File: src/rtl/mmio_ctrl.sv
`default_nettype none
// ============================================================================
//  Module   : mmio_ctrl
//  Brief    : Memory-mapped KEY/SW/LED/HEX/timer controller on a 16-byte window
//  Revision : 1.0 - initial release
// ============================================================================
module mmio_ctrl #(
    parameter int                DBITS     = 16,
    parameter int                ABITS     = 16,
    parameter logic [ABITS-1:0]  BASE      = 16'hFFF0,
    parameter int                NKEYS     = 4,
    parameter int                NSW       = 10,
    parameter int                NLEDR     = 10,
    parameter int                NLEDG     = 8,
    parameter int                NHEX      = 4,
    parameter int                TIMER_DIV = 50000
) (
    input  logic                clk,
    input  logic                reset,
    input  logic [ABITS-1:0]    addr,
    input  logic [DBITS-1:0]    wdata,
    input  logic                we,
    output logic                hit,
    output logic [DBITS-1:0]    rdata,
    input  logic [NKEYS-1:0]    key,
    input  logic [NSW-1:0]      sw,
    output logic [NLEDR-1:0]    ledr,
    output logic [NLEDG-1:0]    ledg,
    output logic [7*NHEX-1:0]   hex
);

    localparam int                PW        = (TIMER_DIV > 1) ? $clog2(TIMER_DIV) : 1;
    localparam logic [PW-1:0]     PRESC_MAX = PW'(TIMER_DIV - 1);
    localparam logic [DBITS+15:0] DEAD_EXT  = {{DBITS{1'b0}}, 16'hDEAD};

    localparam logic [2:0] OFF_KEY   = 3'd0;
    localparam logic [2:0] OFF_SW    = 3'd1;
    localparam logic [2:0] OFF_KEDGE = 3'd2;
    localparam logic [2:0] OFF_TIMER = 3'd3;
    localparam logic [2:0] OFF_HEX   = 3'd4;
    localparam logic [2:0] OFF_LEDR  = 3'd5;
    localparam logic [2:0] OFF_LEDG  = 3'd6;
    localparam logic [2:0] OFF_TCTL  = 3'd7;

    logic [2:0]        off;
    logic              wr;
    logic              wr_kedge, wr_timer, wr_hex, wr_ledr, wr_ledg, wr_tctl;
    logic              unused_addr_lsb;

    logic [NKEYS-1:0]  key_s1, key_s2, key_d;
    logic [NSW-1:0]    sw_s1, sw_s2;
    logic [NKEYS-1:0]  kedge, kedge_set, kedge_clr;

    logic [PW-1:0]     presc;
    logic [DBITS-1:0]  timer;
    logic              en, ovf;
    logic              tick, tick_wrap;

    logic [4*NHEX-1:0] hex_reg;
    logic [NLEDR-1:0]  ledr_reg;
    logic [NLEDG-1:0]  ledg_reg;

    // Byte lane select is irrelevant: every register is a full bus word.
    assign unused_addr_lsb = addr[0];

    assign off      = addr[3:1];
    assign hit      = (addr[ABITS-1:4] == BASE[ABITS-1:4]);
    assign wr       = we && hit;
    assign wr_kedge = wr && (off == OFF_KEDGE);
    assign wr_timer = wr && (off == OFF_TIMER);
    assign wr_hex   = wr && (off == OFF_HEX);
    assign wr_ledr  = wr && (off == OFF_LEDR);
    assign wr_ledg  = wr && (off == OFF_LEDG);
    assign wr_tctl  = wr && (off == OFF_TCTL);

    // Sync flops reset to the unpressed level so release never fakes a press.
    always_ff @(posedge clk or posedge reset) begin
        if (reset) begin
            key_s1 <= '1;
            key_s2 <= '1;
            key_d  <= '1;
            sw_s1  <= '0;
            sw_s2  <= '0;
        end else begin
            key_s1 <= key;
            key_s2 <= key_s1;
            key_d  <= key_s2;
            sw_s1  <= sw;
            sw_s2  <= sw_s1;
        end
    end

    assign kedge_set = key_d & ~key_s2;
    assign kedge_clr = wr_kedge ? wdata[NKEYS-1:0] : '0;

    always_ff @(posedge clk or posedge reset) begin
        if (reset) begin
            kedge <= '0;
        end else begin
            kedge <= (kedge & ~kedge_clr) | kedge_set;
        end
    end

    assign tick      = en && !wr_timer && (presc == PRESC_MAX);
    assign tick_wrap = tick && (&timer);

    always_ff @(posedge clk or posedge reset) begin
        if (reset) begin
            presc <= '0;
            timer <= '0;
        end else if (wr_timer) begin
            presc <= '0;
            timer <= wdata;
        end else if (en) begin
            if (presc == PRESC_MAX) begin
                presc <= '0;
                timer <= timer + 1'b1;
            end else begin
                presc <= presc + 1'b1;
            end
        end
    end

    always_ff @(posedge clk or posedge reset) begin
        if (reset) begin
            en  <= 1'b0;
            ovf <= 1'b0;
        end else begin
            if (wr_tctl) begin
                en <= wdata[0];
            end
            if (tick_wrap) begin
                ovf <= 1'b1;
            end else if (wr_tctl && wdata[1]) begin
                ovf <= 1'b0;
            end
        end
    end

    always_ff @(posedge clk or posedge reset) begin
        if (reset) begin
            hex_reg  <= '0;
            ledr_reg <= '0;
            ledg_reg <= '0;
        end else begin
            if (wr_hex) begin
                hex_reg <= wdata[4*NHEX-1:0];
            end
            if (wr_ledr) begin
                ledr_reg <= wdata[NLEDR-1:0];
            end
            if (wr_ledg) begin
                ledg_reg <= wdata[NLEDG-1:0];
            end
        end
    end

    assign ledr = ledr_reg;
    assign ledg = ledg_reg;

    always_comb begin
        rdata = '0;
        if (!hit) begin
            rdata = DEAD_EXT[DBITS-1:0];
        end else begin
            case (off)
                OFF_KEY:   rdata[NKEYS-1:0]  = key_s2;
                OFF_SW:    rdata[NSW-1:0]    = sw_s2;
                OFF_KEDGE: rdata[NKEYS-1:0]  = kedge;
                OFF_TIMER: rdata             = timer;
                OFF_HEX:   rdata[4*NHEX-1:0] = hex_reg;
                OFF_LEDR:  rdata[NLEDR-1:0]  = ledr_reg;
                OFF_LEDG:  rdata[NLEDG-1:0]  = ledg_reg;
                OFF_TCTL:  rdata[1:0]        = {ovf, en};
                default:   rdata             = '0;
            endcase
        end
    end

    // Active-low segments, bit order {g,f,e,d,c,b,a}.
    function automatic logic [6:0] seg7(input logic [3:0] n);
        case (n)
            4'h0:    seg7 = 7'b1000000;
            4'h1:    seg7 = 7'b1111001;
            4'h2:    seg7 = 7'b0100100;
            4'h3:    seg7 = 7'b0110000;
            4'h4:    seg7 = 7'b0011001;
            4'h5:    seg7 = 7'b0010010;
            4'h6:    seg7 = 7'b0000010;
            4'h7:    seg7 = 7'b1111000;
            4'h8:    seg7 = 7'b0000000;
            4'h9:    seg7 = 7'b0010000;
            4'hA:    seg7 = 7'b0001000;
            4'hB:    seg7 = 7'b0000011;
            4'hC:    seg7 = 7'b1000110;
            4'hD:    seg7 = 7'b0100001;
            4'hE:    seg7 = 7'b0000110;
            default: seg7 = 7'b0001110;
        endcase
    endfunction

    for (genvar i = 0; i < NHEX; i++) begin : g_hex
        assign hex[7*i +: 7] = seg7(hex_reg[4*i +: 4]);
    end

endmodule
`default_nettype wire

File: config.mk
export PLATFORM = asap7
export DESIGN_NAME = mmio_ctrl
export DESIGN_NICKNAME = d
export VERILOG_FILES = /design/src/rtl/mmio_ctrl.sv
export SDC_FILE = /design/constraint.sdc
export NUM_CORES = 1
export LEC_CHECK = 0
export ABC_AREA = 1
export BUFFER_PORTS_ARGS = -buffer_cell BUFx2_ASAP7_75t_R
export CAP_MARGIN = 25
export CORE_UTILIZATION = 45
export CORNER = BC
export DETAILED_ROUTE_END_ITERATION = 7
export PLACE_DENSITY = 0.69
export SETUP_SLACK_MARGIN = 50.0
export SLEW_MARGIN = 20
export SYNTH_ARGS = -nofsm -noshare
export SYNTH_HDL_FRONTEND = slang
export SYNTH_SLANG_ARGS = --single-unit
File: constraint.sdc
# times in ps, capacitances in fF
create_clock -name clk -period 290 [get_ports clk]
set_input_delay 0 -clock clk [delete_from_list [all_inputs] [get_ports clk]]
set_output_delay 0 -clock clk [all_outputs]
set_load 2 [all_outputs]
* Yosys cells after proc, flatten, opt, wreduce, memory -nomap -nowiden
Memories as Yosys holds them, arrays and structs flattened.
Cells that the tools add are included.
** Storage, ports and cells
- Register bits after elaboration :: 104
- Output and inout bits :: 63
- Bits of input ports :: 49
- Bits in read-only memories :: 448
- Logic and storage cells :: 66
- Memories :: 4
** Memory list
- (name not given) :: depth 16, bits a word 7, rd ports 1, clocked after Yosys merged registers in 0, wr ports 0, line 182 : case (n)
- (name not given) :: depth 16, bits a word 7, rd ports 1, clocked after Yosys merged registers in 0, wr ports 0, line 182
- (name not given) :: depth 16, bits a word 7, rd ports 1, clocked after Yosys merged registers in 0, wr ports 0, line 182
- (name not given) :: depth 16, bits a word 7, rd ports 1, clocked after Yosys merged registers in 0, wr ports 0, line 182
** Operators by class
- Bitwise logic cells :: 5
- Reductions and logical operators :: 18
- Equality and inequality tests :: 9
- $add $sub $neg :: 2
- Muxes and demuxes :: 15
** Operators by type and width (number)
- $mux 16 :: 7
- $add 16x1->16 const B :: 2
- $pmux 4 s5 :: 1
- $eq 16x16->1 const B :: 1
- $pmux 2 s8 :: 1
- $reduce_and 16->1 :: 1
- $pmux 2 s7 :: 1
- $eq 12x12->1 const B :: 1
- $eq 3x3->1 const B :: 4
- $pmux 6 s2 :: 1
- $logic_and 1x1->1 :: 11
- $and 4x4->4 :: 2
- $not 4->4 :: 2
- $pmux 2 s4 :: 1
- $eq 3x2->1 const B :: 2
- $reduce_bool 2->1 :: 3
- $mux 4 :: 1
- $or 4x4->4 :: 1
- $eq 3x1->1 const B :: 1
- $logic_not 3->1 :: 1
- $mux 1 :: 2
- $reduce_and 2->1 :: 1
- $logic_not 1->1 :: 1

* Longest topological paths before layout
Gate-level depths: netlist of the first run.
- Depth in word-level cells :: 8
- Gate-level depth with buffers :: 9
- Depth with buffers taken out :: 9

* Worst setup path before layout of the first run
Ideal clock, no wire load.
- Kind :: flip-flop to flip-flop
- Start point :: reg presc[0]
- End point :: reg presc[14]
- Setup time :: 15.1 ps
- Data arrival time :: 187.9 ps
- Clock period less this slack :: 203.0 ps
- Path slack :: 87.0 ps
- Required time :: 274.9 ps
- Stages on the path, launching flop included :: 9
- Path buffers :: 0
- Cell sequence :: DFFASRHQNx1 > NOR2x1 > NAND2x2 > INVx1 > NAND2x1 > NOR3x1 > AOI21x1 > OAI21x1 > OAI21x1
** Between the ends
- Word-level cells in the longest chain between the ends :: 4
- Elaborated cells between the ends (all ways) :: 5
- Those cells by class :: add/sub (1); eq/ne (1); mux (3)
** RTL lines
- start: declaration :: line 54 : logic [PW-1:0] presc;
- start signal: assignment :: line 119 : presc <= presc + 1'b1;
- $add 16x1->16 or $eq 16x16->1 (tied branches) :: line 119, 115
- $mux 16 * :: line 115 : if (presc == PRESC_MAX) begin
- $mux 16 * :: line 114 : end else if (en) begin
- $mux 16 * :: line 111 : end else if (wr_timer) begin
Mark *: on every way between the ends. The rest lies on a longest branch, timed or not. The select of a mux whose other input is x is not followed.
A chain may end at the register's enable or synchronous reset.

* Final worst setup path of the first run
- Start point :: reg hex_reg[13]
- End point :: out hex[24]
** Between the ends
- Word-level cells in the longest chain between the ends :: 1
** RTL lines
- start: declaration :: line 59 : logic [4*NHEX-1:0] hex_reg;
- start signal: assignment :: line 147 : hex_reg <= wdata[4*NHEX-1:0];
- $mem_v2 16x7
- end: declaration :: line 29 : output logic [7*NHEX-1:0] hex
No other way between the ends.

==> impl_metrics.toml, run 1 <==
[yosys]
post-synth-top-count-cell = "INVx1_ASAP7_75t_R"
synthesis.area_sq_um = 99.5
synth_cell_types = 39
post_synth_most_frequent_cells = "INVx1_ASAP7_75t_R, DFFASRHQNx1_ASAP7_75t_R, NOR2x1_ASAP7_75t_R"
yosysSeqAreaShare = 0.396
synth_top_area_cell = "DFFASRHQNx1_ASAP7_75t_R"
netlist.area_leader.share = 0.396
syn_area_per_cell_sq_um = 0.131
asyncSetResetFlopFracSynth = 1.00
synthCells = 760
ys_warn_count = 1
synthTopCellsByArea = "DFFASRHQNx1_ASAP7_75t_R, NOR2x1_ASAP7_75t_R, INVx1_ASAP7_75t_R, AO21x1_ASAP7_75t_R, NAND2x1_ASAP7_75t_R"
postSynth.topFlopCell = "DFFASRHQNx1_ASAP7_75t_R"
synth_seq_cells = 104

[routing]
detail_route.wl_per_cell_microns = 1.89
total_iterations_of_the_first_detailed_routing_run = 3
ant_nets = 0
detail_route.vias_per_cell = 6.65
detailroute.wirelength.m3_microns = 1150
wl_m4_microns = 228
drt_drc_violations_left = 0
count_of_vias_placed_by_the_detailed_router = 8058
detail_route.wirelength.m2_microns = 855
drt_iter0_markers = 190
routed_wl_microns = 2290

[timing]
setup-tns-final_ps = 0
hold_vio_cnt_final = 4
timing_max_transition_violations_final = 0
max_slew_margin = 0.172
timing.clock.skew_ps = 5.01
min_period_ps = 229
rsz0062_at_grt = "false"
worst-slew-pin-transition_ps = 265
finalCritPeriodShare = 0.789
worst_hold_slack_ps = -19.4
achievable-frequency_mhz = 4370
setup_violation_total_in_the_final_timing_report = 0

[global_route]
number_of_global_route_vias_before_repair = 7484
grt_pass1_wl_microns = 3650
gr-total-overflow = 0
grt_max_degree = 105
grt.total_usage = 0.0991

[finish]
fin_nets = 1148
areaGrowthSynthToFinish_pct = 27.3
postLayoutCellArea_sq_um = 127
drive_above_1_share = 0.318
n_antenna_cell = 0
nFillCells = 1130

[clock_tree]
clock_tree_root_driver_cell = "BUFx4_ASAP7_75t_R"
clk-insertion-delay-late_ps = 54
max_h_tree_level = 3
tritoncts_clock_tree = "built"
cts_buffers = 9
post_cts.resized_instances = 0
clkSlewWorstSetupHoldPaths_ps = 29
cts_buffer_depth = 2
number_of_sinks_handled_by_clock_tree_synthesis = 104

[worst_setup_path]
kind_of_capture_point_of_the_worst_setup_path = "output pin"
critical_path_arrival_ps = 229
reg2regPathDepth = 8
critical_path.reg2reg.endpoint = "presc[14]$_DFFE_PP0P_"
timing.critical_path.fanout_max = 8
critical_path.reg2reg.startpoint = "presc[0]$_DFFE_PP0P_"
setup.worst_path.class = "flop to output pin"
start_kind = "flop"
crit_required_ps = 290
rrSetupSlack_ps = 62

[power]
pwr-share-comb = 0.215
power.sequential.fraction = 0.463
net-switching-power_mw = 0.391
leak_pwr_nw = 72.5
pwr-share-clk = 0.322
worst_ir_drop_vdd_v = 0.00353
intPower_mw = 0.673
netSwitchingFraction = 0.367
power.total_mw = 1.06
cellPowerDensity_nw_per_um2 = 8400

[die]
placeableCoreArea_sq_um = 216
fp.dieArea_sq_um = 285
placement_rows = 54
fp.dieW_microns = 16.9
boundaryPins = 112
initial_core_util = 0.461
die-height_microns = 16.9

[status]
violations = "negative hold slack"
outcome = "finished, violations left"

[placement]
detailed_place.area_sq_um = 112
number_of_port_buffers = 110
gp_routability_congestion = 0.577
hpwl_microns = 1580

[worst_hold_path]
hp-class = "primary input to async pin"

[job]
max_cap_viol_count = 0
-- power by group through the flow --
| stage | sequential [mW] | clock (mW) | combinational (mW) |
|---|---|---|---|
| 6_report | 0.493 | 0.342 | 0.229 |
| 4_1_cts | 0.491 | 0.346 | 0.226 |
| 5_1_grt | 0.494 | 0.360 | 0.240 |
| 3_5_place_dp | 0.505 | 0 | 0.188 |
| 3_3_place_gp | 0.505 | 0 | 0.187 |
| 2_1_floorplan | 0.496 | 0 | 0.165 |
-- cell type report --
class                   count  area, sq um  area share
clock inverters             7         2.36      0.0186
clock buffers               9        0.919     0.00725
tie cells                 104         4.55      0.0359
inverters                 134         5.98      0.0472
flip-flops and latches    104         39.4       0.311
well taps                 108         3.15      0.0249
repair buffers            265         19.6       0.155
multi-input cells         481         50.7       0.400
-- worst max-delay path by stage --
stage | startpoint | slack [ps] | depth (start not counted) | end
floorplan | presc[0]$_DFFE_PP0P_ | 87 | 8 | presc[14]$_DFFE_PP0P_
global placement | presc[8]$_DFFE_PP0P_ | 65 | 8 | timer[6]$_DFFE_PP0P_
detailed placement | presc[8]$_DFFE_PP0P_ | 63 | 8 | timer[6]$_DFFE_PP0P_
CTS | presc[8]$_DFFE_PP0P_ | 57 | 8 | timer[6]$_DFFE_PP0P_
global route | hex_reg[13]$_DFFE_PP0P_ | 51 | 6 | hex[24]
finish | hex_reg[13]$_DFFE_PP0P_ | 61 | 6 | hex[24]
-- stage by stage --
stage / hold slack, ps / instances / utilization / setup slack [ps]
2_1_floorplan: -9.97 / 863 / - / 87.0
3_3_place_gp: 1.04 / 1045 / 0.520 / 65.4
3_5_place_dp: 1.11 / 1045 / 0.520 / 62.9
4_1_cts: 0.0149 / 1208 / 0.585 / 56.8
5_1_grt: -7.22 / 1212 / 0.587 / 50.7
6_report: -19.4 / 1212 / 0.587 / 61.3
-- layout by cell type, fill, tap and decap left out, types with 8 or more instances in the layout --
cell,Yosys,layout
BUFx2_ASAP7_75t_R,29,258
INVx1_ASAP7_75t_R,129,128
DFFASRHQNx1_ASAP7_75t_R,104,104
TIEHIx1_ASAP7_75t_R,1,104
NOR2x1_ASAP7_75t_R,96,96
AO21x1_ASAP7_75t_R,62,62
NAND2x1_ASAP7_75t_R,58,58
OAI21x1_ASAP7_75t_R,36,36
AOI21x1_ASAP7_75t_R,35,35
AND3x1_ASAP7_75t_R,33,33
AO32x1_ASAP7_75t_R,30,30
AND2x2_ASAP7_75t_R,19,19
OR4x1_ASAP7_75t_R,14,14
NAND3x1_ASAP7_75t_R,11,11
OA21x2_ASAP7_75t_R,10,10
XOR2x2_ASAP7_75t_R,9,9
BUFx4_ASAP7_75t_R,0,9
NAND2x2_ASAP7_75t_R,8,8
-- layer usage --
| metal | GRT usage | vias to the layer above | share of wire |
|---|---|---|---|
| M7 | 0 | - | 0 |
| M6 | 0 | 0 | 0 |
| M5 | 0.0232 | 0 | 0.025 |
| M4 | 0.0280 | 60 | 0.10 |
| M3 | 0.206 | 485 | 0.50 |
| M2 | 0.226 | 4436 | 0.37 |
| M1 | - | 3077 | - |
-- cells by family (layout without fill, tap and decap cells) --
kind of cell / count (synthesis) / in the layout / share of synthesized area
simple gates: 272 / 272 / 0.269
xor+xnor: 10 / 10 / 0.0161
flops: 104 / 104 / 0.396
other cells: 1 / 104 / 0.000440
buf+inv: 174 / 415 / 0.0938
compound gates: 199 / 199 / 0.224
-- what timing repair did --
item                                    4_1_cts  5_1_grt
endpoints found under the setup margin        0        2
setup buffers                                 0        3
hold buffers                                147        1
endpoints found under the hold margin       174        1
-- worst max-delay path, cell delays in order (launching register included) --
cell and delay (ps):
DFFASRHQNx1_ASAP7_75t_R 66, INVx1_ASAP7_75t_R 30, OA21x2_ASAP7_75t_R 24, INVx1_ASAP7_75t_R 6
AND3x1_ASAP7_75t_R 12, OR3x1_ASAP7_75t_R 19, BUFx2_ASAP7_75t_R 16
Power figures use the tool's default switching activity.
==> run 2: changes to the inputs <==
--- a/config.mk
+++ b/config.mk
@@ -5,13 +5,13 @@
 export SDC_FILE = /design/constraint.sdc
 export NUM_CORES = 1
 export LEC_CHECK = 0
-export ABC_AREA = 1
+export ABC_AREA = 0
 export BUFFER_PORTS_ARGS = -buffer_cell BUFx2_ASAP7_75t_R
 export CAP_MARGIN = 25
 export CORE_UTILIZATION = 45
 export CORNER = BC
 export DETAILED_ROUTE_END_ITERATION = 7
-export PLACE_DENSITY = 0.69
+export PLACE_DENSITY = 0.67
 export SETUP_SLACK_MARGIN = 50.0
 export SLEW_MARGIN = 20
 export SYNTH_ARGS = -nofsm -noshare
==> constraint.sdc (replaced) <==
# times in ps, capacitances in fF
create_clock -name clk -period 220 [get_ports clk]
set_input_delay 0 -clock clk [delete_from_list [all_inputs] [get_ports clk]]
set_output_delay 0 -clock clk [all_outputs]
set_load 2 [all_outputs]
==> run 2 against run 1 <==
Net effect: the run now ends clean; first-iteration DRC count rose by 3.7%; combinational power fell by 28%; routed wire length grew 16%; critical path type is now flop to flop; highest routed layer unchanged.
==> impl_metrics.toml, run 2 <==
[worst_setup_path]
setup.worst_path.class = "flop to flop"
crit_required_ps = 269
cp_common_cell = "OR4x1_ASAP7_75t_R"
worstSetupEndpoint = "timer[15]$_DFFE_PP0P_"
reg2regPathDepth = 6
critical_path.reg2reg.startpoint = "presc[3]$_DFFE_PP0P_"
worstPathCellList = "OR4x1 > BUFx3 > OR2x2 > OR4x1 > OR5x1 > AO31x2"
kind_of_capture_point_of_the_worst_setup_path = "flop"
critical_path.reg2reg.endpoint = "timer[15]$_DFFE_PP0P_"
critical_path_buf_inv_count = 1
timing.critical_path.fanout_max = 7
startpoint = "presc[3]$_DFFE_PP0P_"
path_depth = 6
critical_path_s_largest_stage_delay_ps = 46
start_kind = "flop"
crit_slowest_cell = "DFFASRHQNx1_ASAP7_75t_R"
crit_family = "simple AND/OR/NAND/NOR gates"
rrSetupSlack_ps = 12
critical_path_arrival_ps = 257

[placement]
gp_routability_congestion = 0.604
placed_cells = 981
number_of_port_buffers = 110
hpwl_microns = 1700
pre_cts_setup_slack_ps = 13.2

[power]
cellPowerDensity_nw_per_um2 = 8030
worst_ir_drop_vdd_v = 0.00351
power.total_mw = 1.07
leak_pwr_nw = 90.8

[yosys]
synth_cell_types = 35
post-synth-top-count-cell = "DFFASRHQNx1_ASAP7_75t_R"
synth_top_area_cell = "DFFASRHQNx1_ASAP7_75t_R"
post_synth_most_frequent_cells = "DFFASRHQNx1_ASAP7_75t_R, INVx1_ASAP7_75t_R, AO21x1_ASAP7_75t_R"
yosysSeqAreaShare = 0.424
ys_warn_count = 1
synth_seq_cells = 104
synthesis.area_sq_um = 93.0
synthCells = 671
asyncSetResetFlopFracSynth = 1.00
syn_area_per_cell_sq_um = 0.139
synthTopCellsByArea = "DFFASRHQNx1_ASAP7_75t_R, AO31x2_ASAP7_75t_R, AO21x1_ASAP7_75t_R, OA21x2_ASAP7_75t_R, INVx1_ASAP7_75t_R"
postSynth.topFlopCell = "DFFASRHQNx1_ASAP7_75t_R"
netlist.area_leader.share = 0.424

[worst_hold_path]
hp-class = "primary input to flop"

[clock_tree]
max_h_tree_level = 3
cts_buffers = 9
cts_buffer_depth = 2
tritoncts_clock_tree = "built"
clock_tree_root_driver_cell = "BUFx4_ASAP7_75t_R"
number_of_sinks_handled_by_clock_tree_synthesis = 104
clkSlewWorstSetupHoldPaths_ps = 24
clk-insertion-delay-late_ps = 52

[timing]
achievable-frequency_mhz = 4800
timing.clock.skew_ps = 4.74
hold_vio_cnt_final = 0
timing_max_transition_violations_final = 0
setup_violation_total_in_the_final_timing_report = 0
min_period_ps = 208
finalCritPeriodShare = 0.946
rsz0062_at_grt = "true"
max_slew_margin = 0.676
setup-tns-final_ps = 0
fin_ws_ps = 11.8
worst-slew-pin-transition_ps = 104

[finish]
nFillCells = 1003
seq_area_sq_um = 39.4
drive_above_1_share = 0.506
fin_nets = 1165
n_antenna_cell = 0
final_cell_mix = "BUFx2_ASAP7_75t_R, BUFx3_ASAP7_75t_R, DFFASRHQNx1_ASAP7_75t_R, TIEHIx1_ASAP7_75t_R, INVx1_ASAP7_75t_R"
layout.cells.non_filler = 1225
mostFrequentLayoutCell = "BUFx2_ASAP7_75t_R"
areaGrowthSynthToFinish_pct = 43.1
multi_input_comb_area_sq_um = 47.8

[die]
fp.dieW_microns = 16.4
initial_core_util = 0.463
placeableCoreArea_sq_um = 201
placement_rows = 52
boundaryPins = 112
die-height_microns = 16.4
fp.dieArea_sq_um = 268

[routing]
detail_route.vias_per_cell = 7.05
detail_route.wirelength.m2_microns = 841
detail_route.wl_per_cell_microns = 2.16
ant_nets = 0
count_of_vias_placed_by_the_detailed_router = 8636
detailroute.wirelength.m3_microns = 1370
drt_iter0_markers = 197
routed_wl_microns = 2650
wl_m4_microns = 354
drt_drc_violations_left = 0
total_iterations_of_the_first_detailed_routing_run = 4

[global_route]
number_of_global_route_vias_before_repair = 7876
gr-total-overflow = 0
grt.total_usage = 0.116
grt_max_degree = 37
grt_pass1_wl_microns = 3950

[job]
max_cap_viol_count = 0

[status]
outcome = "complete, no violations"
[run 2: per-stage QoR]
stage / util / hold slack, ps / instance area, sq um
finish: 0.662 / 2.51 / 133
global route: 0.662 / 0.818 / 133
CTS: 0.642 / 0.0852 / 129
detailed placement: 0.541 / 1.13 / 109
global placement: 0.541 / 1.06 / 109
floorplan: - / -9.97 / 97.8
[run 2: layout make-up]
cell class              count  share of cell area
well taps                 104              0.0228
inverters                  98              0.0357
clock inverters             7             0.00855
clock buffers               9             0.00690
multi-input cells         425               0.359
repair buffers            374               0.237
tie cells                 104              0.0342
flip-flops and latches    104               0.296
[run 2: worst min path at each step]
| stage | cells after the start | from | end |
|---|---|---|---|
| final | 5 | wdata[8] | hex_reg[8]$_DFFE_PP0P_ |
| after global routing | 5 | wdata[7] | hex_reg[7]$_DFFE_PP0P_ |
| after CTS | 5 | wdata[7] | ledg[7]$_DFFE_PP0P_ |
| after detailed placement | 1 | sw[0] | sw_s1[0]$_DFF_PP0_ |
| after global placement | 1 | sw[1] | sw_s1[1]$_DFF_PP0_ |
| after floorplan | 0 | key[0] | key_s1[0]$_DFF_PP1_ |
[run 2: worst reg2reg max path: stages (launching register included)]
cell and delay, ps:
DFFASRHQNx1_ASAP7_75t_R 46, OR4x1_ASAP7_75t_R 31, BUFx3_ASAP7_75t_R 20, OR2x2_ASAP7_75t_R 23, OR4x1_ASAP7_75t_R 34, OR5x1_ASAP7_75t_R 37, AO31x2_ASAP7_75t_R 16
[run 2: kinds of logic (layout without fill, tap and decap cells)]
kind of cell / count (synthesis) / after routing / synth area share
AO/OA/AOI/OAI: 201 / 201 / 0.264
buffers and inverters: 142 / 488 / 0.0820
XOR/XNOR: 9 / 9 / 0.0155
AND/OR/NAND/NOR: 211 / 212 / 0.210
adder cells (fa/ha/maj): 3 / 3 / 0.00423
other: 1 / 104 / 0.000470
flip-flops: 104 / 104 / 0.424
[run 2: power by group]
group | switching (mW) | internal, mW | leakage (nW)
combinational | 0.0877 | 0.0764 | 77.8
clock | 0.274 | 0.128 | 1.30
sequential | 0.00449 | 0.498 | 11.7
total | 0.366 | 0.703 | 90.8
[run 2: metal layers]
layer / vias to the layer above / part of all wire / track usage
M7: - / 0 / 0
M6: 0 / 0 / 0
M5: 0 / 0.032 / 0.0316
M4: 86 / 0.13 / 0.0371
M3: 665 / 0.52 / 0.247
M2: 4733 / 0.32 / 0.247
M1: 3152 / - / -
[run 2: timing repair]
item                                    in CTS  in global routing
gates resized for setup                     78                 55
pin swaps                                   47                 41
gates cloned                                 2                  2
endpoints found under the setup margin      72                 73
hold endpoints to repair                    99                  0
hold buffers                               143                  0
setup buffers                               57                 24
==> run 3: changes to the inputs <==
--- a/config.mk
+++ b/config.mk
@@ -8,6 +8,7 @@
 export ABC_AREA = 0
 export BUFFER_PORTS_ARGS = -buffer_cell BUFx2_ASAP7_75t_R
 export CAP_MARGIN = 25
+export CORE_ASPECT_RATIO = 1.2
 export CORE_UTILIZATION = 45
 export CORNER = BC
 export DETAILED_ROUTE_END_ITERATION = 7
==> run 3 against run 2 <==
Net effect: setup slack better by 3.4 ps; clock-buffer cell count stayed put; flip-flop and latch count stayed put; critical path type unchanged; first-iteration DRC count is 26% lower; clock skew is 0.069 ps lower; core utilization is 2.2 points lower; fmax is 1.7% higher; sequential share of layout area is 0.45 points higher; combinational power hardly changed; cell area is 1.5% lower; critical endpoint unchanged.
==> impl_metrics.toml, run 3 (synthesis gave the netlist of run 2 again) <==
[routing]
drt_drc_violations_left = 0
detail_route.wl_per_cell_microns = 2.01
drt_iter0_markers = 145
routed_wl_microns = 2470
ant_nets = 0
detail_route.vias_per_cell = 6.82
total_iterations_of_the_first_detailed_routing_run = 4
count_of_vias_placed_by_the_detailed_router = 8354

[power]
power.total_mw = 1.06
cellPowerDensity_nw_per_um2 = 8060
worst_ir_drop_vdd_v = 0.00405
leak_pwr_nw = 87.4

[clock_tree]
cts_buffer_depth = 2
clk-insertion-delay-late_ps = 53
clkSlewWorstSetupHoldPaths_ps = 25
tritoncts_clock_tree = "built"
clock_tree_root_driver_cell = "BUFx4_ASAP7_75t_R"
number_of_sinks_handled_by_clock_tree_synthesis = 104
max_h_tree_level = 3
cts_buffers = 9

[timing]
max_slew_margin = 0.783
finalCritPeriodShare = 0.931
worst-slew-pin-transition_ps = 69.4
min_period_ps = 205
achievable-frequency_mhz = 4880
timing_max_transition_violations_final = 0
rsz0062_at_grt = "true"
fin_ws_ps = 15.2
setup_violation_total_in_the_final_timing_report = 0
timing.clock.skew_ps = 4.67
hold_vio_cnt_final = 0

[job]
max_cap_viol_count = 0

[worst_setup_path]
crit_slowest_cell = "DFFASRHQNx1_ASAP7_75t_R"
cp_common_cell = "OR4x1_ASAP7_75t_R"
start_kind = "flop"
startpoint = "presc[0]$_DFFE_PP0P_"
critical_path_arrival_ps = 253
worstPathCellList = "OR4x1 > BUFx3 > OR2x2 > OR4x1 > OR5x1 > AO31x2"
critical_path.reg2reg.startpoint = "presc[0]$_DFFE_PP0P_"
setup.worst_path.class = "flop to flop"
critical_path_s_largest_stage_delay_ps = 46
crit_required_ps = 269
kind_of_capture_point_of_the_worst_setup_path = "flop"
timing.critical_path.fanout_max = 6

[global_route]
gr-usage-m2 = 0.242
grt_max_degree = 34
busiest_layer = "M2"
gr-total-overflow = 0
grt.m4_usage = 0.0328
number_of_global_route_vias_before_repair = 7868
grt_pass1_wl_microns = 3860
grt_use_m3 = 0.241
grt.total_usage = 0.111

[finish]
final_cell_mix = "BUFx2_ASAP7_75t_R, BUFx3_ASAP7_75t_R, DFFASRHQNx1_ASAP7_75t_R, TIEHIx1_ASAP7_75t_R, INVx1_ASAP7_75t_R"
areaGrowthSynthToFinish_pct = 40.9
n_antenna_cell = 0
drive_above_1_share = 0.495
fin_nets = 1154
mostFrequentLayoutCell = "BUFx2_ASAP7_75t_R"
utilization = 0.640

[placement]
hpwl_microns = 1670
pre_cts_setup_slack_ps = 16.9
number_of_port_buffers = 110
gp_routability_congestion = 0.550

[die]
initial_core_util = 0.454
die-height_microns = 17.7
fp.dieW_microns = 15.1
placement_rows = 58
fp.dieArea_sq_um = 268
placeableCoreArea_sq_um = 205
boundaryPins = 112

[status]
outcome = "complete, no violations"

[worst_hold_path]
hp-class = "primary input to flop"
hold_start = "wdata[4]"
-- run 3: cell count changes in the layout (fill, tap and decap cells not counted), moves of 2 or more --
cell	delta
NOR2x1_ASAP7_75t_R	+2
NOR2x2_ASAP7_75t_R	-2
BUFx3_ASAP7_75t_R	-6
BUFx6f_ASAP7_75t_R	-8
AND3x1_ASAP7_75t_R	+4
BUFx2_ASAP7_75t_R	+3
AND3x4_ASAP7_75t_R	-3
-- run 3: routing by layer --
metal  up-vias  wire [microns]
M7           -               0
M6           0               0
M5           0              50
M4          57             276
M3         557            1300
M2        4611             834
M1        3129               -
-- run 3: final timing paths --
kind | to | slack, ps | cells past startpoint
worst max-delay path | timer[15]$_DFFE_PP0P_ | 15 | 6
min in group asynchronous | key_s1[2]$_DFF_PP1_ | 11 | 6
worst min-delay path | ledg[4]$_DFFE_PP0P_ | 2 | 5
worst max register to register | timer[15]$_DFFE_PP0P_ | 15 | 6
max in group asynchronous | hex_reg[11]$_DFFE_PP0P_ | 151 | 7
worst min register to register | sw_s2[0]$_DFF_PP0_ | 31 | 1
-- run 3: what timing repair did --
action | 4_1_cts | 5_1_grt
endpoints found under the setup margin | 72 | 72
setup buffers | 57 | 11
hold endpoints to repair | 92 | 0
gates cloned | 1 | 1
pin swaps | 50 | 29
gates resized for setup | 85 | 25
hold buffers | 143 | 0
-- run 3: stage by stage --
step | hold slack (ps) | cells | area [sq um] | setup TNS (ps)
final | 2.47 | 1225 | 131 | 0
after global routing | 0.264 | 1225 | 131 | 0
after CTS | 0.0850 | 1213 | 129 | 0
after detailed placement | 1.11 | 997 | 110 | 0
after global placement | 1.02 | 997 | 110 | 0
after floorplan | -9.97 | 774 | 97.8 | -7.00
-- run 3: area by class of cell --
class                   instances  area, sq um
fillers                      1070         73.6
well taps                     116         3.38
repair buffers                363         29.9
inverters                      98         4.71
clock inverters                 6        0.846
multi-input cells             425         47.4
flip-flops and latches        104         39.4
tie cells                     104         4.55
clock buffers                   9        0.919
-- run 3: report_power, final --
part | leakage (nW) | internal [mW] | switching (mW)
combinational | 74.5 | 0.0768 | 0.0865
sequential | 11.7 | 0.498 | 0.00460
clock | 1.19 | 0.123 | 0.267
-- run 3: critical path, delay by kind of cell, from the launching register on --
family,cells,cell delay (ps)
AND/OR/NAND/NOR,4,120
flip-flops,1,46
buffers and inverters,1,19
AO/OA/AOI/OAI,1,16
